The PDK used here is ASAP7 with modified .lib files: the timing, capacitance and power values were changed, while the .lef, .gds and wire RC files are unchanged. All results below are for the modified .lib, and differ from what the original PDK gives.

===== config.mk =====
export PLATFORM = asap7
export DESIGN_NAME = axi_crc_sequencer
export DESIGN_NICKNAME = d
export VERILOG_FILES = /design/src/rtl/axi_crc_sequencer.sv
export SDC_FILE = /design/constraint.sdc
export NUM_CORES = 1
export LEC_CHECK = 0
export BUFFER_PORTS_ARGS = -buffer_cell BUFx2_ASAP7_75t_R
export CORE_MARGIN = 1.5
export CORE_UTILIZATION = 40
export CORNER = TC
export CTS_BUF_LIST = BUFx4_ASAP7_75t_R BUFx8_ASAP7_75t_R BUFx16f_ASAP7_75t_R
export DETAILED_ROUTE_END_ITERATION = 8
export GPL_ROUTABILITY_DRIVEN = 0
export GPL_TIMING_DRIVEN = 0
export PLACE_DENSITY = 0.67
export SYNTH_ARGS = -nofsm -noshare
export SYNTH_HDL_FRONTEND = slang
export SYNTH_SLANG_ARGS = --single-unit
export TC_NLDM_LIB_FILES = /design/modified/asap7sc7p5t_AO_RVT_TT_nldm_211120.lib /design/modified/asap7sc7p5t_INVBUF_RVT_TT_nldm_220122.lib /design/modified/asap7sc7p5t_OA_RVT_TT_nldm_211120.lib /design/modified/asap7sc7p5t_SIMPLE_RVT_TT_nldm_211120.lib /design/modified/asap7sc7p5t_SEQ_RVT_TT_nldm_220123.lib

===== constraint.sdc =====
# times in ps, capacitances in fF
create_clock -name clk -period 277 [get_ports clk]
set_input_delay 27.7 -clock clk [delete_from_list [all_inputs] [get_ports clk]]
set_output_delay 27.7 -clock clk [all_outputs]
set_load 0.5 [all_outputs]

===== src/rtl/axi_crc_sequencer.sv =====
// axi_crc_sequencer: AXI master that writes a rotating seed pattern into the
// register slave, reads back its XOR-CRC location and compares it against a
// locally accumulated XOR. It reports pass, response errors and watchdog aborts.
module axi_crc_sequencer #(
    parameter int DATA_WIDTH     = 32,
    parameter int ADDR_WIDTH     = 32,
    parameter int REG_COUNT      = 8,
    parameter int TIMEOUT_CYCLES = 256
) (
    input  logic                  clk,
    input  logic                  areset,
    input  logic                  start_i,
    input  logic [DATA_WIDTH-1:0] seed_i,
    output logic                  busy_o,
    output logic                  done_o,
    output logic                  pass_o,
    output logic                  resp_err_o,
    output logic                  timeout_o,
    output logic [DATA_WIDTH-1:0] crc_o,
    output logic [3:0]            awid_o,
    output logic [3:0]            awlen_o,
    output logic [2:0]            awsize_o,
    output logic [1:0]            awburst_o,
    output logic [ADDR_WIDTH-1:0] awaddr_o,
    output logic                  awvalid_o,
    input  logic                  awready_i,
    output logic [3:0]            wid_o,
    output logic [DATA_WIDTH-1:0] wdata_o,
    output logic [3:0]            wstrb_o,
    output logic                  wlast_o,
    output logic                  wvalid_o,
    input  logic                  wready_i,
    input  logic [3:0]            bid_i,
    input  logic [1:0]            bresp_i,
    input  logic                  bvalid_i,
    output logic                  bready_o,
    output logic [3:0]            arid_o,
    output logic [ADDR_WIDTH-1:0] araddr_o,
    output logic                  arvalid_o,
    input  logic                  arready_i,
    input  logic [3:0]            rid_i,
    input  logic [DATA_WIDTH-1:0] rdata_i,
    input  logic                  rlast_i,
    input  logic                  rvalid_i,
    output logic                  rready_o
);

    localparam int IDX_W = 6;
    localparam int WD_W  = $clog2(TIMEOUT_CYCLES);
    localparam logic [ADDR_WIDTH-1:0] CRC_ADDR = ADDR_WIDTH'(REG_COUNT * 4);

    typedef enum logic [2:0] {IDLE, WRITE, WRESP, RADDR, RDATA, FINISH} state_t;

    state_t                state;
    logic [IDX_W-1:0]      idx;
    logic [IDX_W-1:0]      idx_next;
    logic [DATA_WIDTH-1:0] expected;
    logic [DATA_WIDTH-1:0] pat_rot;
    logic [WD_W-1:0]       wd;
    logic                  active;
    logic                  wd_expired;
    logic                  aw_pending;
    logic                  w_pending;
    logic                  unused_ok;

    // Single-beat, full-word, incrementing bursts with a single ID.
    assign awid_o    = 4'd0;
    assign wid_o     = 4'd0;
    assign arid_o    = 4'd0;
    assign awlen_o   = 4'd0;
    assign awsize_o  = 3'b010;
    assign awburst_o = 2'b01;
    assign wstrb_o   = 4'hF;
    assign wlast_o   = 1'b1;

    // IDs and rlast carry no information for single-beat single-ID traffic.
    assign unused_ok = ^{bid_i, rid_i, rlast_i};

    // wdata_o doubles as the rotate register: the next word is it rotated left by one.
    assign pat_rot    = {wdata_o[DATA_WIDTH-2:0], wdata_o[DATA_WIDTH-1]};
    assign idx_next   = idx + 1'b1;
    assign active     = (state == WRITE) || (state == WRESP) ||
                        (state == RADDR) || (state == RDATA);
    assign wd_expired = (wd == WD_W'(TIMEOUT_CYCLES - 1));
    // A channel still owes a handshake if its valid is up and not accepted this cycle.
    assign aw_pending = awvalid_o && !awready_i;
    assign w_pending  = wvalid_o && !wready_i;

    // Pass sequencer: all outputs registered; watchdog cleared on every state change.
    always_ff @(posedge clk or negedge areset) begin
        if (!areset) begin
            state      <= IDLE;
            idx        <= '0;
            expected   <= '0;
            wd         <= '0;
            busy_o     <= 1'b0;
            done_o     <= 1'b0;
            pass_o     <= 1'b0;
            resp_err_o <= 1'b0;
            timeout_o  <= 1'b0;
            crc_o      <= '0;
            awaddr_o   <= '0;
            wdata_o    <= '0;
            araddr_o   <= '0;
            awvalid_o  <= 1'b0;
            wvalid_o   <= 1'b0;
            bready_o   <= 1'b0;
            arvalid_o  <= 1'b0;
            rready_o   <= 1'b0;
        end else begin
            done_o <= 1'b0;
            if (active) wd <= wd + 1'b1;
            if (active && wd_expired) begin
                // Watchdog abort: drop every handshake signal and report.
                state     <= FINISH;
                wd        <= '0;
                done_o    <= 1'b1;
                timeout_o <= 1'b1;
                pass_o    <= 1'b0;
                awvalid_o <= 1'b0;
                wvalid_o  <= 1'b0;
                bready_o  <= 1'b0;
                arvalid_o <= 1'b0;
                rready_o  <= 1'b0;
            end else begin
                case (state)
                    IDLE: if (start_i) begin
                        state      <= WRITE;
                        wd         <= '0;
                        idx        <= '0;
                        expected   <= seed_i;
                        wdata_o    <= seed_i;
                        awaddr_o   <= '0;
                        awvalid_o  <= 1'b1;
                        wvalid_o   <= 1'b1;
                        busy_o     <= 1'b1;
                        pass_o     <= 1'b0;
                        resp_err_o <= 1'b0;
                        timeout_o  <= 1'b0;
                    end
                    WRITE: begin
                        if (awvalid_o && awready_i) awvalid_o <= 1'b0;
                        if (wvalid_o && wready_i) wvalid_o <= 1'b0;
                        if (!aw_pending && !w_pending) begin
                            state    <= WRESP;
                            wd       <= '0;
                            bready_o <= 1'b1;
                        end
                    end
                    WRESP: if (bready_o && bvalid_i) begin
                        bready_o <= 1'b0;
                        wd       <= '0;
                        if (bresp_i != 2'b00) resp_err_o <= 1'b1;
                        if (idx == IDX_W'(REG_COUNT - 1)) begin
                            state     <= RADDR;
                            araddr_o  <= CRC_ADDR;
                            arvalid_o <= 1'b1;
                        end else begin
                            state     <= WRITE;
                            idx       <= idx_next;
                            wdata_o   <= pat_rot;
                            expected  <= expected ^ pat_rot;
                            awaddr_o  <= ADDR_WIDTH'({idx_next, 2'b00});
                            awvalid_o <= 1'b1;
                            wvalid_o  <= 1'b1;
                        end
                    end
                    RADDR: if (arready_i) begin
                        state     <= RDATA;
                        wd        <= '0;
                        arvalid_o <= 1'b0;
                        rready_o  <= 1'b1;
                    end
                    RDATA: if (rvalid_i) begin
                        state    <= FINISH;
                        wd       <= '0;
                        rready_o <= 1'b0;
                        crc_o    <= rdata_i;
                        pass_o   <= (rdata_i == expected) && !resp_err_o;
                        done_o   <= 1'b1;
                    end
                    FINISH: begin
                        state  <= IDLE;
                        busy_o <= 1'b0;
                    end
                    default: state <= IDLE;
                endcase
            end
        end
    end

endmodule


===== asap7_excerpts/config.mk =====
# From asap7/config.mk (excerpt)
# The design's config.mk overrides what is set with ?=.
export DONT_USE_CELLS          = *x1p*_ASAP7* *xp*_ASAP7*
export DONT_USE_CELLS          += SDF* ICG*
export PLACE_DENSITY ?= 0.60
export MIN_ROUTING_LAYER       ?= M2
export MIN_CLK_ROUTING_LAYER   ?= M4
export MAX_ROUTING_LAYER       ?= M7

===== asap7_excerpts/tech.lef =====
# From asap7/lef/asap7_tech_1x_201209.lef (excerpt)
LAYER M1
  TYPE ROUTING ;
  DIRECTION VERTICAL ;
  PITCH 0.036 ;
  WIDTH 0.018 ;
END M1
LAYER M2
  TYPE ROUTING ;
  DIRECTION HORIZONTAL ;
  WIDTH 0.018 ;
  PITCH 0.045 0.036 ;
END M2
LAYER M3
  TYPE ROUTING ;
  DIRECTION VERTICAL ;
  PITCH 0.036 ;
  WIDTH 0.018 ;
END M3
LAYER M4
  TYPE ROUTING ;
  DIRECTION HORIZONTAL ;
  PITCH 0.048 ;
  WIDTH 0.024 ;
END M4
LAYER M5
  TYPE ROUTING ;
  DIRECTION VERTICAL ;
  PITCH 0.048 ;
  WIDTH 0.024 ;
END M5
LAYER M6
  TYPE ROUTING ;
  DIRECTION HORIZONTAL ;
  PITCH 0.064 ;
  WIDTH 0.032 ;
END M6
LAYER M7
  TYPE ROUTING ;
  DIRECTION VERTICAL ;
  PITCH 0.064 ;
  WIDTH 0.032 ;
  TYPE ROUTING ;
  DIRECTION VERTICAL ;
END M7
# From asap7/lef/asap7sc7p5t_28_R_1x_220121a.lef (excerpt)
SITE asap7sc7p5t
  CLASS CORE ;
  SIZE 0.054 BY 0.270 ;
END asap7sc7p5t

===== asap7_excerpts/setRC.tcl =====
# From asap7/setRC.tcl (excerpt)
# Resistance in kohm and capacitance in fF, per um of wire. Final timing uses extracted values instead.
set_layer_rc -layer M2 -resistance 4.62311E-02 -capacitance 1.84542E-01
set_layer_rc -layer M3 -resistance 3.63251E-02 -capacitance 1.53955E-01
set_layer_rc -layer M4 -resistance 2.03083E-02 -capacitance 1.89434E-01
set_layer_rc -layer M5 -resistance 1.93005E-02 -capacitance 1.71593E-01
set_layer_rc -layer M6 -resistance 1.18619E-02 -capacitance 1.76146E-01
set_layer_rc -layer M7 -resistance 1.25311E-02 -capacitance 1.47030E-01
set_wire_rc -signal -resistance 3.23151E-02 -capacitance 1.73323E-01
set_wire_rc -clock -resistance 5.13971E-02 -capacitance 1.44549E-01

===== asap7_excerpts/modified/cells.lib =====
/* modified .lib: these are not the original PDK's values */
/* Excerpt of the modified library that the flow read. It holds, for a selection of cell families,
   the type with the most instances after synthesis (run 1). It also covers part of the worst setup
   path after synthesis (run 1). Some of that path's arcs have their delay table, with only the
   index points near the path's slews and loads. The other tables are samples, cut to their first
   index points. All files have the units and conditions of the first. Other cells, attributes and
   tables are omitted. */
/* /design/modified/asap7sc7p5t_AO_RVT_TT_nldm_211120.lib (modified) */
library (asap7sc7p5t_AO_RVT_TT_nldm_211120) {
  delay_model : table_lookup;
  capacitive_load_unit (1,ff);
  leakage_power_unit : "1pW";
  time_unit : "1ps";
  voltage_unit : "1V";
  nom_voltage : 0.7;
  lu_table_template (delay_template_7x7_x1) {
    variable_1 : input_net_transition;
    variable_2 : total_output_net_capacitance;
  }
  power_lut_template (power_template_7x7_x1) {
    variable_1 : input_transition_time;
    variable_2 : total_output_net_capacitance;
  }
  cell (AO21x1_ASAP7_75t_R) {
    area : 0.08748;
    leakage_power () {
      value : 47.3199;
    }
    pin (Y) {
      direction : output;
      function : "(A1 * A2) + (B)";
      timing () {
        related_pin : "A1";
        timing_sense : positive_unate;
        timing_type : combinational;
        cell_rise (delay_template_7x7_x1) {
          index_1 ("5, 10");
          index_2 ("0.72, 1.44");
          values ( \
            "19.6893, 23.5539", \
            "20.9976, 24.8603" \
          );
        }
      }
      internal_power () {
        related_pin : "B";
        when : "(!A1 * !A2)";
        rise_power (power_template_7x7_x1) {
          index_1 ("5, 10");
          index_2 ("0.72, 1.44");
          values ( \
            "0.0950077, 0.0988184", \
            "0.0910973, 0.0946928" \
          );
        }
      }
    }
    pin (A1) {
      direction : input;
      capacitance : 0.828477;
    }
    pin (A2) {
      direction : input;
      capacitance : 0.84933;
    }
    pin (B) {
      direction : input;
      capacitance : 0.850398;
    }
  }
}
/* /design/modified/asap7sc7p5t_INVBUF_RVT_TT_nldm_220122.lib (modified) */
library (asap7sc7p5t_INVBUF_RVT_TT_nldm_211120) {
  lu_table_template (delay_template_7x7_x1) {
    variable_1 : input_net_transition;
    variable_2 : total_output_net_capacitance;
  }
  power_lut_template (power_template_7x7_x1) {
    variable_1 : input_transition_time;
    variable_2 : total_output_net_capacitance;
  }
  cell (BUFx2_ASAP7_75t_R) {
    area : 0.0729;
    leakage_power () {
      value : 76.3986;
    }
    pin (Y) {
      direction : output;
      function : "A";
      timing () {
        related_pin : "A";
        timing_sense : positive_unate;
        timing_type : combinational;
        cell_fall (delay_template_7x7_x1) {
          index_1 ("5, 10, 20, 40");
          index_2 ("2.88, 5.76, 11.52");
          values ( \
            "18.5052, 23.0312, 31.3545", \
            "19.9732, 24.4998, 32.8234", \
            "23.0644, 27.5333, 35.9447", \
            "28.7426, 33.2869, 41.6441" \
          );
        }
      }
      internal_power () {
        related_pin : "A";
        rise_power (power_template_7x7_x1) {
          index_1 ("5, 10");
          index_2 ("1.44, 2.88, 5.76");
          values ( \
            "0.279807, 0.293187, 0.30527", \
            "0.273938, 0.286208, 0.299891" \
          );
        }
      }
    }
    pin (A) {
      direction : input;
      capacitance : 0.657163;
    }
  }
  cell (INVx1_ASAP7_75t_R) {
    area : 0.04374;
    leakage_power () {
      value : 34.788;
    }
    pin (Y) {
      direction : output;
      function : "!A";
      timing () {
        related_pin : "A";
        timing_sense : negative_unate;
        timing_type : combinational;
        cell_fall (delay_template_7x7_x1) {
          index_1 ("40, 80");
          index_2 ("2.88, 5.76");
          values ( \
            "25.3207, 36.1005", \
            "34.1925, 48.5568" \
          );
        }
      }
    }
    pin (A) {
      direction : input;
      capacitance : 0.743914;
    }
  }
}
/* /design/modified/asap7sc7p5t_OA_RVT_TT_nldm_211120.lib (modified) */
library (asap7sc7p5t_OA_RVT_TT_nldm_211120) {
  lu_table_template (delay_template_7x7_x1) {
    variable_1 : input_net_transition;
    variable_2 : total_output_net_capacitance;
  }
  cell (OAI21x1_ASAP7_75t_R) {
    area : 0.11664;
    leakage_power () {
      value : 106.465;
    }
    pin (Y) {
      direction : output;
      function : "(!A1 * !A2) + (!B)";
      timing () {
        related_pin : "A2";
        timing_sense : negative_unate;
        timing_type : combinational;
        cell_rise (delay_template_7x7_x1) {
          index_1 ("5, 10");
          index_2 ("0.72, 1.44");
          values ( \
            "7.74915, 9.87622", \
            "8.76817, 10.9012" \
          );
        }
      }
    }
    pin (A1) {
      direction : input;
      capacitance : 1.22364;
    }
    pin (A2) {
      direction : input;
      capacitance : 1.04775;
    }
    pin (B) {
      direction : input;
      capacitance : 1.37576;
    }
  }
}
/* /design/modified/asap7sc7p5t_SIMPLE_RVT_TT_nldm_211120.lib (modified) */
library (asap7sc7p5t_SIMPLE_RVT_TT_nldm_211120) {
  lu_table_template (delay_template_7x7_x1) {
    variable_1 : input_net_transition;
    variable_2 : total_output_net_capacitance;
  }
  cell (AND3x1_ASAP7_75t_R) {
    area : 0.08748;
    leakage_power () {
      value : 59.4484;
    }
    pin (Y) {
      direction : output;
      function : "(A * B * C)";
      timing () {
        related_pin : "A";
        timing_sense : positive_unate;
        timing_type : combinational;
        cell_rise (delay_template_7x7_x1) {
          index_1 ("5, 10, 20");
          index_2 ("0.72, 1.44, 2.88");
          values ( \
            "18.8368, 22.0896, 27.6526", \
            "19.9511, 23.2447, 28.7438", \
            "22.416, 25.6148, 31.1681" \
          );
        }
      }
    }
    pin (A) {
      direction : input;
      capacitance : 0.660526;
    }
    pin (B) {
      direction : input;
      capacitance : 0.619377;
    }
    pin (C) {
      direction : input;
      capacitance : 0.618565;
    }
  }
  cell (NAND2x1_ASAP7_75t_R) {
    area : 0.08748;
    leakage_power () {
      value : 50.1795;
    }
    pin (Y) {
      direction : output;
      function : "(!A) + (!B)";
      timing () {
        related_pin : "A";
        timing_sense : negative_unate;
        timing_type : combinational;
        cell_rise (delay_template_7x7_x1) {
          index_1 ("5, 10");
          index_2 ("0.72, 1.44");
          values ( \
            "11.9337, 15.3425", \
            "13.9064, 17.4271" \
          );
        }
      }
    }
    pin (A) {
      direction : input;
      capacitance : 1.0595;
    }
    pin (B) {
      direction : input;
      capacitance : 1.05965;
    }
  }
  cell (NOR2x1_ASAP7_75t_R) {
    area : 0.08748;
    leakage_power () {
      value : 50.8789;
    }
    pin (Y) {
      direction : output;
      function : "(!A * !B)";
      timing () {
        related_pin : "A";
        timing_sense : negative_unate;
        timing_type : combinational;
        cell_rise (delay_template_7x7_x1) {
          index_1 ("5, 10");
          index_2 ("0.72, 1.44");
          values ( \
            "8.83134, 11.501", \
            "10.2621, 12.9529" \
          );
        }
      }
    }
    pin (A) {
      direction : input;
      capacitance : 1.26171;
    }
    pin (B) {
      direction : input;
      capacitance : 1.28165;
    }
  }
  cell (OR3x1_ASAP7_75t_R) {
    area : 0.08748;
    leakage_power () {
      value : 73.102;
    }
    pin (Y) {
      direction : output;
      function : "(A) + (B) + (C)";
      timing () {
        related_pin : "A";
        timing_sense : positive_unate;
        timing_type : combinational;
        cell_fall (delay_template_7x7_x1) {
          index_1 ("10, 20, 40");
          index_2 ("0.72, 1.44");
          values ( \
            "19.0178, 21.5707", \
            "21.0557, 23.6025", \
            "24.941, 27.5453" \
          );
        }
      }
    }
    pin (A) {
      direction : input;
      capacitance : 0.597424;
    }
    pin (B) {
      direction : input;
      capacitance : 0.558593;
    }
    pin (C) {
      direction : input;
      capacitance : 0.558881;
    }
  }
  cell (TIEHIx1_ASAP7_75t_R) {
    area : 0.04374;
    leakage_power () {
      value : 0.57871;
    }
    pin (H) {
      direction : output;
      function : "1";
    }
  }
  cell (XOR2x2_ASAP7_75t_R) {
    area : 0.16038;
    leakage_power () {
      value : 160.328;
    }
    pin (Y) {
      direction : output;
      function : "(A * !B) + (!A * B)";
      timing () {
        related_pin : "A";
        timing_sense : positive_unate;
        timing_type : combinational;
        when : "!B";
        cell_rise (delay_template_7x7_x1) {
          index_1 ("5, 10");
          index_2 ("1.44, 2.88");
          values ( \
            "14.1104, 16.5034", \
            "14.8493, 17.2407" \
          );
        }
      }
    }
    pin (A) {
      direction : input;
      capacitance : 0.95767;
    }
    pin (B) {
      direction : input;
      capacitance : 1.01091;
    }
  }
}
/* /design/modified/asap7sc7p5t_SEQ_RVT_TT_nldm_220123.lib (modified) */
library (asap7sc7p5t_SEQ_RVT_TT_nldm_220123) {
  lu_table_template (delay_template_7x7) {
    variable_1 : input_net_transition;
    variable_2 : total_output_net_capacitance;
  }
  power_lut_template (passive_power_template_7x1) {
    variable_1 : input_transition_time;
  }
  cell (DFFASRHQNx1_ASAP7_75t_R) {
    area : 0.37908;
    leakage_power () {
      value : 213.531;
    }
    pin (QN) {
      direction : output;
      function : "IQN";
      timing () {
        related_pin : "CLK";
        timing_sense : non_unate;
        timing_type : rising_edge;
        cell_rise (delay_template_7x7) {
          index_1 ("5, 10");
          index_2 ("2.88, 5.76");
          values ( \
            "72.8018, 88.6017", \
            "74.738, 90.539" \
          );
        }
      }
    }
    pin (CLK) {
      direction : input;
      capacitance : 0.578624;
      internal_power () {
        when : "(!D * !RESETN * !SETN * !QN)";
        rise_power (passive_power_template_7x1) {
          index_1 ("5, 10");
          values ( \
            "0.341778, 0.338058" \
          );
        }
      }
    }
    pin (D) {
      direction : input;
      capacitance : 0.702099;
    }
    pin (RESETN) {
      direction : input;
      capacitance : 0.924737;
    }
    pin (SETN) {
      direction : input;
      capacitance : 1.34931;
    }
    ff (IQN,IQNN) {
      clear : "!SETN";
      clocked_on : "CLK";
      next_state : "!D";
      preset : "!RESETN";
    }
  }
}

(results with the modified .lib)
**The excerpt's cells in the synthesized netlist (run 1)**

Cells by type:

| cell | number | area of all instances (um^2) |
|---|---|---|
| INVx1 | 125 | 5.468 |
| DFFASRHQNx1 | 124 | 47.006 |
| BUFx2 | 106 | 7.727 |
| AO21x1 | 81 | 7.086 |
| NAND2x1 | 47 | 4.112 |
| OR3x1 | 42 | 3.674 |
| OAI21x1 | 40 | 4.666 |
| NOR2x1 | 39 | 3.412 |
| AND3x1 | 16 | 1.400 |
| XOR2x2 | 10 | 1.604 |
| TIEHIx1 | 1 | 0.044 |
| types not in the excerpt (26) | 206 | 23.488 |
| all cells | 837 | 109.685 |

**Slew, load and delay along the worst setup path after synthesis (run 1)**

Ideal clock, no wire load.

- Path kind: register -> register
- Launch clock arrival: 0.0 ps

Arc by arc:

| cell | arc | edge in and out | slew at the input (ps) | fanout | load capacitance (fF) | arc delay (ps) |
|---|---|---|---|---|---|---|
| DFFASRHQNx1 | CLK -> QN | rise -> rise | 0.0 | 7 | 4.81 | 81.5 |
| INVx1 | A -> Y | rise -> fall | 62.0 | 6 | 3.66 | 33.6 |
| OR3x1 | A -> Y | fall -> fall | 38.8 | 1 | 0.66 | 24.5 |
| BUFx2 | A -> Y | fall -> fall | 8.7 | 8 | 5.21 | 23.2 |
| BUFx2 | A -> Y | fall -> fall | 18.8 | 10 | 8.28 | 30.8 |
| BUFx2 | A -> Y | fall -> fall | 27.4 | 10 | 5.68 | 29.6 |
| BUFx2 | A -> Y | fall -> fall | 20.3 | 10 | 6.43 | 28.6 |
| OA21x2 | A2 -> Y | fall -> fall | 22.3 | 1 | 1.05 | 21.0 |
| OAI21x1 | A2 -> Y | fall -> rise | 7.6 | 1 | 0.70 | 8.2 |

- Data arrival time: 281.1 ps
- Required time: 247.4 ps
- Setup slack: -33.7 ps

(results with the modified .lib)
==> impl_metrics.csv, run 1 <==
group,metric,value,unit
cells_and_area,syn_to_final_growth,55.4,%
floorplan,initial_utilization,0.410,
synthesis,ys_seq_area_frac,0.429,
power_and_ir_drop,power_frac_seq,0.265,
power_and_ir_drop,p_comb_frac,0.527,
sta,drv_slew,0,
cts,h-tree-depth,4,
sta,min_period,307,ps
sta,worst_pin_slew,151,ps
grt,grtUsageTotal,0.106,
drt,avgViaCountPerCell,6.38,
drt,antenna_left,0,
power_and_ir_drop,clkPwrFrac,0.208,
synthesis,synth_cell_types,37,
sta,timing.slew.headroom,0.529,
floorplan,die_y,19.6,µm
synthesis,synthXorXnorAreaFrac,0.0205,
cells_and_area,fin_cells,1648,
cts,clk_path_buf_depth,2,
sta,setup-tns-final,-1981,ps
power_and_ir_drop,peakVddDrop,13.8,mV
place,hpwl,2.35,mm
cts,clock_latency,102,ps
grt,grt-ovfl-total,0,
grt,grt_max_degree,52,
worst_setup_path,cp.required,368,ps
synthesis,synth_fa_ha_area_frac,0,
worst_setup_path,path_common_cell,"BUFx6f",
job,drv_cap,0,
sta,max_freq,3.26,GHz
worst_setup_path,path_buf_inv,4,
power_and_ir_drop,sw_frac_of_total,0.343,
power_and_ir_drop,power_switching,1880,µW
sta,setup_violations,107,
power_and_ir_drop,power.leakage,0.0865,µW
floorplan,rows,60,
power_and_ir_drop,powerDensity,32200,nW/µm²
worst_setup_path,worst_path_max_delay_cell,"DFFASRHQNx1",
floorplan,dieWidth,19.6,µm
cells_and_area,drive_above_1_share,0.496,
worst_setup_path,worst_setup_path_end_kind,"flip-flop",
floorplan,dieArea,383,µm²
synthesis,synth_area,110,µm²
outcome,outcome,"finished, violations left",
sta,period_share,1.11,
worst_setup_path,critical-path-top-delay-family,"buffers and inverters",
synthesis,synth_warnings,1,
floorplan,io_pins,247,
synthesis,synthSimpleGateAreaFrac,0.152,
synthesis,synth_comb_area_leader,"compound AO/OA/AOI/OAI gates",
outcome,violations,"negative setup slack",
power_and_ir_drop,internal_power,3610,µW
cts,cts_tree,"built",
worst_setup_path,start_kind,"flip-flop",
synthesis,synth-compound-area-share,0.259,
drt,route.detailed.drc,0,
cts,clk_transition_reported_paths,13,ps
floorplan,core_area,268,µm²
worst_setup_path,worstPathArrival,399,ps
drt,wirelength,3.44,mm
worst_setup_path,critPathKind,"reg -> reg",
sta,rsz0062_at_grt,"yes",
cts,numCtsBuffers,17,
cts,clock_sinks,124,
grt,grt_pass1_wl,5.16,mm
cells_and_area,final_nets,1598,
worst_setup_path,cpPeakStageDelay,69,ps
drt,drt_first_pass_iters,5,
cells_and_area,antenna_cells,0,
synthesis,synth_cells,837,
cts,root_buffer,"BUFx4",
place,placed_cells,1318,
worst_setup_path,crit_fanout,10,
drt,drtIter0Drc,263,
min_path,hp-class,"in -> reg",
drt,via_count,10500,
grt,grt_pass1_vias,9442,
synthesis,avgSynthCellArea,0.131,µm²
synthesis,ys_ff_latch,124,
sta,finClkSkew,8.38,ps
sta,hold_viol,0,
place,io_buffer_count,154,
drt,wl_per_cell,2.09,µm
sta,fin_ws,-30.1,ps
worst_setup_path,worstPathCellList,"BUFx6f > BUFx4f > NAND2x2 > OR3x1 > OA21x2 > AND4x2 > BUFx6f > BUFx6f > OA21x2 > OAI21x1",
## per-layer routing
| metal | track usage | up-vias | wire length [µm] |
|---|---|---|---|
| M7 | 0 | - | 0 |
| M6 | 0 | 0 | 0 |
| M5 | 0.0329 | 0 | 156 |
| M4 | 0.0334 | 194 | 391 |
| M3 | 0.220 | 873 | 1710 |
| M2 | 0.232 | 5584 | 1190 |
| M1 | - | 3868 | - |
## cell type report
class                      count  area (µm²)
multi-input combinational    459        49.6
inverter                     126        5.61
clock inverter                 8       0.612
tie                          207        9.05
sequential                   124        47.0
tap                          120        3.50
fill                        1363        97.2
clock buffer                  24        6.60
timing repair buffer         456        36.8
buffer                       124        11.7
## logic make-up (layout without fill, tap and decap cells)
kind of cell,count (synthesis),after routing
buf+inv,253,738
flops,124,124
xor+xnor,14,14
compound gates,262,262
simple gates,182,183
other cells,2,207
## timing repair
| item | 4_1_cts | 5_1_grt |
|---|---|---|
| cloned | 10 | 2 |
| hold buffers | 234 | 3 |
| endpoints found under the setup margin | 118 | 118 |
| pin swaps | 22 | 19 |
| hold endpoints to repair | 180 | 4 |
| setup buffers | 36 | 18 |
| resized for setup | 91 | 24 |
## through the flow
| stage | worst slack (ps) | area [µm²] | power [µW] | util | hold slack, ps |
|---|---|---|---|---|---|
| after floorplan | -22.1 | 119 | 3160 | - | 4.00 |
| after global placement | -55.1 | 134 | 3680 | 0.501 | 54.2 |
| after detailed placement | -55.5 | 135 | 3700 | 0.504 | 36.7 |
| after CTS | -24.9 | 168 | 5380 | 0.628 | 0.0834 |
| after global routing | -34.2 | 170 | 5630 | 0.637 | 0.717 |
| final | -30.1 | 170 | 5490 | 0.637 | 1.11 |
## cells in the final DEF (no fill, tap or decap), types with 11 or more instances in the layout
cell,instances
OR4x1,11
BUFx6f,30
BUFx3,47
OA21x2,39
INVx1,122
OA211x2,36
DFFASRHQNx1,124
TIEHIx1,131
BUFx16f,18
OR3x1,41
AND3x1,14
TIELOx1,76
NOR2x2,30
BUFx2,485
OAI21x1,40
AO21x1,81
BUFx12f,13
NAND2x1,45
AOI21x1,38
## worst register-to-register path, stage by stage, from the launching register on
cell and delay, ps:
DFFASRHQNx1 69, BUFx6f 23, BUFx4f 21, NAND2x2 17, OR3x1 18, OA21x2 19
AND4x2 54, BUFx6f 30, BUFx6f 19, OA21x2 21, OAI21x1 7
## Yosys cell counts (all sizes together)
library cell / count / area share
AND2: 9 / 0.0077
AND3: 16 / 0.013
AND4: 4 / 0.0039
AND5: 3 / 0.0032
AO21: 81 / 0.065
AO211: 1 / 0.0021
AO22: 7 / 0.0084
AO221: 8 / 0.011
AO32: 2 / 0.0021
AO33: 1 / 0.0013
AOI21: 38 / 0.040
AOI211: 1 / 0.0016
BUF: 127 / 0.089
DFFASRHQN: 124 / 0.43
INV: 126 / 0.050
NAND2: 47 / 0.037
NAND3: 1 / 0.0015
NOR2: 40 / 0.032
NOR3: 1 / 0.0015
OA21: 39 / 0.036
OA211: 36 / 0.038
OAI21: 40 / 0.043
OAI22: 8 / 0.011
OR2: 4 / 0.0032
OR3: 42 / 0.033
OR4: 11 / 0.010
OR5: 4 / 0.0043
TIEHI: 1 / 0.00040
TIELO: 1 / 0.00040
XNOR2: 4 / 0.0058
XOR2: 10 / 0.015
## power groups by stage
| stage | combinational (µW) | sequential [µW] | clock [µW] |
|---|---|---|---|
| after CTS | 2790 | 1450 | 1140 |
| after detailed placement | 2260 | 1440 | 0 |
| after global placement | 2240 | 1440 | 0 |
| after global routing | 2990 | 1470 | 1160 |
| final | 2900 | 1450 | 1140 |
| after floorplan | 1770 | 1390 | 0 |
## state kept, by name, summed over array words and instances, names as in the netlist, 3 cells and up
signal	count
expected	32
crc_o	32
state	3
wd	8
awaddr_o	6
wdata_o	32
## worst paths after layout
path | start | endpoint | slack, ps | depth (start not counted)
hold reg to reg | bready_o$_DFFE_PN0P_ | bready_o$_DFFE_PN0P_ | 61 | 1
max in group asynchronous | areset | crc_o[0]$_DFFE_PN0P_ | 109 | 8
min in group asynchronous | areset | wdata_o[24]$_DFFE_PN0P_ | 8 | 6
hold / removal | seed_i[6] | wdata_o[6]$_DFFE_PN0P_ | 1 | 6
setup / recovery | state[0]$_DFFE_PN0P_ | expected[23]$_DFFE_PN0P_ | -30 | 10
setup reg to reg | state[0]$_DFFE_PN0P_ | expected[23]$_DFFE_PN0P_ | -30 | 10
Power figures use the tool's default switching activity.
==> run 2, diff against run 1 <==
--- a/config.mk
+++ b/config.mk
@@ -5,15 +5,13 @@
 export SDC_FILE = /design/constraint.sdc
 export NUM_CORES = 1
 export LEC_CHECK = 0
-export BUFFER_PORTS_ARGS = -buffer_cell BUFx2_ASAP7_75t_R
 export CORE_MARGIN = 1.5
 export CORE_UTILIZATION = 40
 export CORNER = TC
-export CTS_BUF_LIST = BUFx4_ASAP7_75t_R BUFx8_ASAP7_75t_R BUFx16f_ASAP7_75t_R
 export DETAILED_ROUTE_END_ITERATION = 8
+export DONT_BUFFER_PORTS = 1
 export GPL_ROUTABILITY_DRIVEN = 0
 export GPL_TIMING_DRIVEN = 0
-export PLACE_DENSITY = 0.67
 export SYNTH_ARGS = -nofsm -noshare
 export SYNTH_HDL_FRONTEND = slang
 export SYNTH_SLANG_ARGS = --single-unit
(results with the modified .lib)
==> impl_metrics.csv, run 2 (synthesized netlist as in run 1, its figures left out) <==
group,metric,value,unit
cts,cts_tree,"built",
drt,wl_per_cell,2.28,µm
worst_setup_path,start_kind,"flip-flop",
power_and_ir_drop,internal_power,3100,µW
worst_setup_path,crit_fanout,10,
floorplan,core_area,268,µm²
cts,clock_sinks,124,
floorplan,io_pins,247,
sta,period_share,1.13,
cts,h-tree-depth,4,
drt,drt_first_pass_iters,4,
grt,grt_max_degree,125,
power_and_ir_drop,sw_frac_of_total,0.364,
floorplan,dieWidth,19.6,µm
power_and_ir_drop,clkPwrFrac,0.198,
drt,wirelength,3.29,mm
cells_and_area,largestRegisters,"crc_o x32, expected x32, wdata_o x32",
power_and_ir_drop,peakVddDrop,11.9,mV
worst_setup_path,worstPathArrival,368,ps
place,dp_slack,-52.8,ps
power_and_ir_drop,p_comb_frac,0.509,
sta,setup-tns-final,-2214,ps
drt,antenna_left,0,
power_and_ir_drop,power.leakage,0.0739,µW
grt,grt_pass1_wl,4.86,mm
sta,worst_pin_slew,217,ps
sta,min_period,313,ps
sta,rsz0062_at_grt,"yes",
cells_and_area,syn_to_final_growth,38.6,%
cts,numCtsBuffers,17,
cells_and_area,mostFrequentLayoutCells,"BUFx2, TIEHIx1, DFFASRHQNx1",
job,drv_cap,0,
sta,setup_violations,94,
sta,fin_ws,-36.4,ps
grt,grt-ovfl-total,0,
sta,max_freq,3.19,GHz
cells_and_area,drive_above_1_share,0.402,
worst_setup_path,cp.required,331,ps
cells_and_area,layout_commonest_cell,"BUFx2",
floorplan,die_y,19.6,µm
drt,avgViaCountPerCell,6.63,
grt,grt_pass1_vias,8467,
outcome,violations,"negative setup slack",
power_and_ir_drop,power_switching,1770,µW
sta,timing.hold.ws,3.35,ps
cells_and_area,seq_area,47.0,µm²
sta,hold_viol,0,
place,hpwl,2.30,mm
drt,drtIter0Drc,218,
cells_and_area,final_nets,1390,
place,io_buffer_count,0,
grt,grtUsageTotal,0.101,
cts,clk_transition_reported_paths,15,ps
outcome,outcome,"finished, violations left",
worst_setup_path,critPathKind,"reg -> reg",
sta,timing.slew.headroom,0.322,
drt,route.detailed.drc,0,
sta,drv_slew,0,
worst_setup_path,r2r_slack,-36,ps
cells_and_area,antenna_cells,0,
sta,finClkSkew,5.92,ps
min_path,hp-class,"in -> reg",
cts,clock_latency,79,ps
cts,root_buffer,"BUFx4",
floorplan,initial_utilization,0.410,
floorplan,dieArea,383,µm²
power_and_ir_drop,power_frac_seq,0.294,
cells_and_area,nFillCells,1411,
floorplan,rows,60,
worst_setup_path,worst_setup_path_end_kind,"flip-flop",
power_and_ir_drop,powerDensity,32100,nW/µm²
cells_and_area,multi_input_area,48.6,µm²
cts,clk_path_buf_depth,2,
drt,via_count,9552,
run 2: power by group through the flow:
stage,logic (µW),registers [µW],clock network (µW)
floorplan,1770,1390,0
global placement,1960,1440,0
detailed placement,1970,1440,0
CTS,2370,1430,968
global route,2570,1450,987
finish,2480,1430,963
run 2: worst paths after layout:
kind                            cells after the start                        to                  from
worst max-delay path                                9  expected[30]$_DFFE_PN0P_  state[0]$_DFFE_PN0P_
worst min-delay path                                5  expected[10]$_DFFE_PN0P_            seed_i[10]
worst max register to register                      9  expected[30]$_DFFE_PN0P_  state[0]$_DFFE_PN0P_
worst min register to register                      1        pass_o$_DFFE_PN0P_    pass_o$_DFFE_PN0P_
max in group asynchronous                           5   araddr_o[5]$_DFFE_PN0P_                areset
min in group asynchronous                           5  expected[25]$_DFFE_PN0P_                areset
run 2: final cells by class:
cell class                 count  area share
multi-input combinational    459       0.320
sequential                   124       0.309
timing repair buffer         246       0.133
buffer                       126      0.0759
tie                          207      0.0596
inverter                     126      0.0366
clock buffer                  22      0.0335
tap                          120      0.0230
clock inverter                10     0.00959
run 2: per-stage QoR:
| step | area (µm²) | power, µW | util | std cells |
|---|---|---|---|---|
| finish | 152 | 4870 | 0.568 | 1440 |
| global route | 152 | 5010 | 0.568 | 1440 |
| floorplan | 119 | 3160 | - | 1042 |
| CTS | 150 | 4770 | 0.560 | 1421 |
| global placement | 123 | 3400 | 0.459 | 1162 |
| detailed placement | 123 | 3410 | 0.459 | 1162 |
run 2: timing repair:
action                                 in CTS  in global routing
gates cloned                                8                  0
hold buffers                              193                  6
pin swaps                                  16                  9
endpoints found under the hold margin     230                  7
setup buffers                              27                 13
setup endpoints to repair                 117                119
run 2: per-layer routing:
| metal | wire length, µm | global-route usage | up-vias | share of wire |
|---|---|---|---|---|
| M1 | - | - | 3452 | - |
| M2 | 1170 | 0.227 | 5222 | 0.36 |
| M3 | 1530 | 0.196 | 728 | 0.47 |
| M4 | 436 | 0.0422 | 150 | 0.13 |
| M5 | 148 | 0.0300 | 0 | 0.045 |
| M6 | 0 | 0 | 0 | 0 |
| M7 | 0 | 0 | - | 0 |
run 2: critical path, stage by stage (launching register included):
cell	delay (ps)
DFFASRHQNx1	69
BUFx6f	24
AND2x4	20
AND3x2	23
AO21x1	31
OR4x1	30
BUFx6f	23
BUFx6f	23
AO21x1	32
OAI21x1	7
==> run 3, diff against run 2 <==
--- a/config.mk
+++ b/config.mk
@@ -6,7 +6,7 @@
 export NUM_CORES = 1
 export LEC_CHECK = 0
 export CORE_MARGIN = 1.5
-export CORE_UTILIZATION = 40
+export CORE_UTILIZATION = 29
 export CORNER = TC
 export DETAILED_ROUTE_END_ITERATION = 8
 export DONT_BUFFER_PORTS = 1
(results with the modified .lib)
==> impl_metrics.csv, run 3 (synthesized netlist as in run 1, its figures left out) <==
group,metric,value,unit
outcome,outcome,"finished, violations left",
outcome,violations,"negative hold slack, negative setup slack",
worst_setup_path,reg2reg_depth,9,
sta,period_share,1.12,
cts,h-tree-depth,4,
place,hpwl,2.56,mm
power_and_ir_drop,internal_power,3410,µW
sta,timing.hold.ws,-1.79,ps
drt,antenna_left,0,
floorplan,io_pins,247,
job,drv_cap,0,
sta,worst_pin_slew,315,ps
drt,route.detailed.drc,0,
grt,grt-ovfl-total,0,
drt,via_count,9510,
grt,grt_pass1_wl,5.21,mm
power_and_ir_drop,p_comb_frac,0.494,
place,placed_cells,1184,
cts,clk_path_buf_depth,2,
power_and_ir_drop,power_frac_seq,0.278,
drt,top_layer_used,"M5",
cells_and_area,fin_area,157,µm²
worst_setup_path,critPathKind,"reg -> reg",
cells_and_area,mostFrequentLayoutCells,"BUFx2, TIEHIx1, DFFASRHQNx1",
cells_and_area,layout_commonest_cell,"BUFx2",
drt,wirelength,3.61,mm
sta,timing.slew.headroom,0.0157,
floorplan,core_area,372,µm²
sta,fin_ws,-32.1,ps
cts,clock_sinks,124,
sta,hold_viol,1,
drt,wl_per_cell,2.46,µm
power_and_ir_drop,peakVddDrop,9.65,mV
sta,drv_slew,0,
floorplan,dieArea,504,µm²
floorplan,rows,71,
cts,clk_transition_reported_paths,14,ps
cells_and_area,antenna_cells,0,
place,io_buffer_count,0,
sta,max_freq,3.24,GHz
cts,cts_tree,"built",
worst_setup_path,cp.required,332,ps
floorplan,die_y,22.4,µm
power_and_ir_drop,sw_frac_of_total,0.347,
drt,avgViaCountPerCell,6.49,
drt,wl_m4,474,µm
cells_and_area,syn_to_final_growth,42.7,%
worst_setup_path,start_kind,"flip-flop",
sta,rsz0062_at_grt,"yes",
sta,finClkSkew,6.97,ps
cts,root_buffer,"BUFx4",
worst_setup_path,worstPathArrival,364,ps
grt,grt_pass1_vias,8680,
cts,clock_latency,80,ps
worst_setup_path,worst_setup_path_end_kind,"flip-flop",
power_and_ir_drop,clkPwrFrac,0.228,
cells_and_area,nFillCells,1759,
cts,numCtsBuffers,17,
min_path,hp-class,"in -> async",
place,placed_cell_area,124,µm²
floorplan,dieWidth,22.4,µm
cells_and_area,drive_above_1_share,0.418,
drt,m2_length,1.22,mm
power_and_ir_drop,power_switching,1810,µW
power_and_ir_drop,powerDensity,33300,nW/µm²
drt,route.m3.wl,1.75,mm
power_and_ir_drop,power.leakage,0.0788,µW
cells_and_area,final_nets,1393,
drt,drtIter0Drc,276,
cells_and_area,largestRegisters,"crc_o x32, expected x32, wdata_o x32",
floorplan,initial_utilization,0.295,
drt,drt_first_pass_iters,4,
sta,setup_violations,110,
grt,grtUsageTotal,0.0844,
grt,grt_max_degree,104,
sta,min_period,309,ps
cells_and_area,fin_cells,1465,
worst_setup_path,crit_fanout,10,
[run 3: changes by cell type in the layout (fill, tap and decap cells not counted), moves of 2 or more]
cell	before	now
BUFx10	18	21
NOR2x1	27	8
INVx5	4	0
BUFx2	294	291
BUFx3	40	38
NOR2x2	13	32
BUFx12f	11	19
BUFx24	3	6
INVx2	2	0
[run 3: area by class of cell]
cell class / count / area (µm²) / share of cell area
tie: 207 / 9.05 / 0.0579
clock inverter: 3 / 0.350 / 0.00224
tap: 142 / 4.14 / 0.0265
inverter: 126 / 5.61 / 0.0359
sequential: 124 / 47.0 / 0.300
multi-input combinational: 459 / 49.8 / 0.318
clock buffer: 29 / 7.13 / 0.0456
timing repair buffer: 249 / 21.3 / 0.136
buffer: 126 / 12.1 / 0.0773
[run 3: through the flow]
| stage | setup TNS (ps) | total power (µW) | hold slack [ps] | setup slack (ps) | util |
|---|---|---|---|---|---|
| after floorplan | -1538 | 3160 | 4.00 | -22.1 | - |
| after global placement | -4368 | 3410 | 9.83 | -55.5 | 0.332 |
| after detailed placement | -4449 | 3430 | 9.14 | -55.9 | 0.332 |
| after CTS | -2021 | 5120 | 1.60 | -27.4 | 0.417 |
| after global routing | -2978 | 5360 | 0.394 | -37.9 | 0.421 |
| final | -2192 | 5220 | -1.79 | -32.1 | 0.421 |
[run 3: final timing paths]
path / slack (ps) / to / startpoint
min in group clk: 1 / pass_o$_DFFE_PN0P_ / rdata_i[16]
hold / removal: -2 / crc_o[9]$_DFFE_PN0P_ / areset
max in group asynchronous: 165 / wdata_o[2]$_DFFE_PN0P_ / areset
setup / recovery: -32 / expected[22]$_DFFE_PN0P_ / state[1]$_DFFE_PN0P_
hold reg to reg: 60 / bready_o$_DFFE_PN0P_ / bready_o$_DFFE_PN0P_
setup reg to reg: -32 / expected[22]$_DFFE_PN0P_ / state[1]$_DFFE_PN0P_
[run 3: power groups by stage]
stage               clock [µW]  combinational, µW  sequential [µW]
finish                    1190               2580             1450
global route              1210               2680             1470
CTS                       1200               2480             1440
detailed placement           0               1990             1440
global placement             0               1970             1440
floorplan                    0               1770             1390
[run 3: critical path, stage by stage, from the launching register on]
cell         delay [ps]
DFFASRHQNx1          69
BUFx6f               23
AND2x4               19
AND3x4               23
AO21x1               29
OR4x1                33
BUFx3                26
BUFx12f              19
AO21x1               30
OAI21x1               7
[run 3: repair_timing]
item | CTS | global route
cloned | 11 | 2
hold buffers | 195 | 2
hold endpoints to repair | 231 | 2
setup endpoints to repair | 117 | 120
pin swaps | 18 | 14
setup buffers | 32 | 10
[run 3: routing by layer]
| metal | track usage | up-vias |
|---|---|---|
| M1 | - | 3458 |
| M2 | 0.175 | 5119 |
| M3 | 0.171 | 746 |
| M4 | 0.0419 | 187 |
| M5 | 0.0252 | 0 |
| M6 | 0 | 0 |
| M7 | 0 | - |
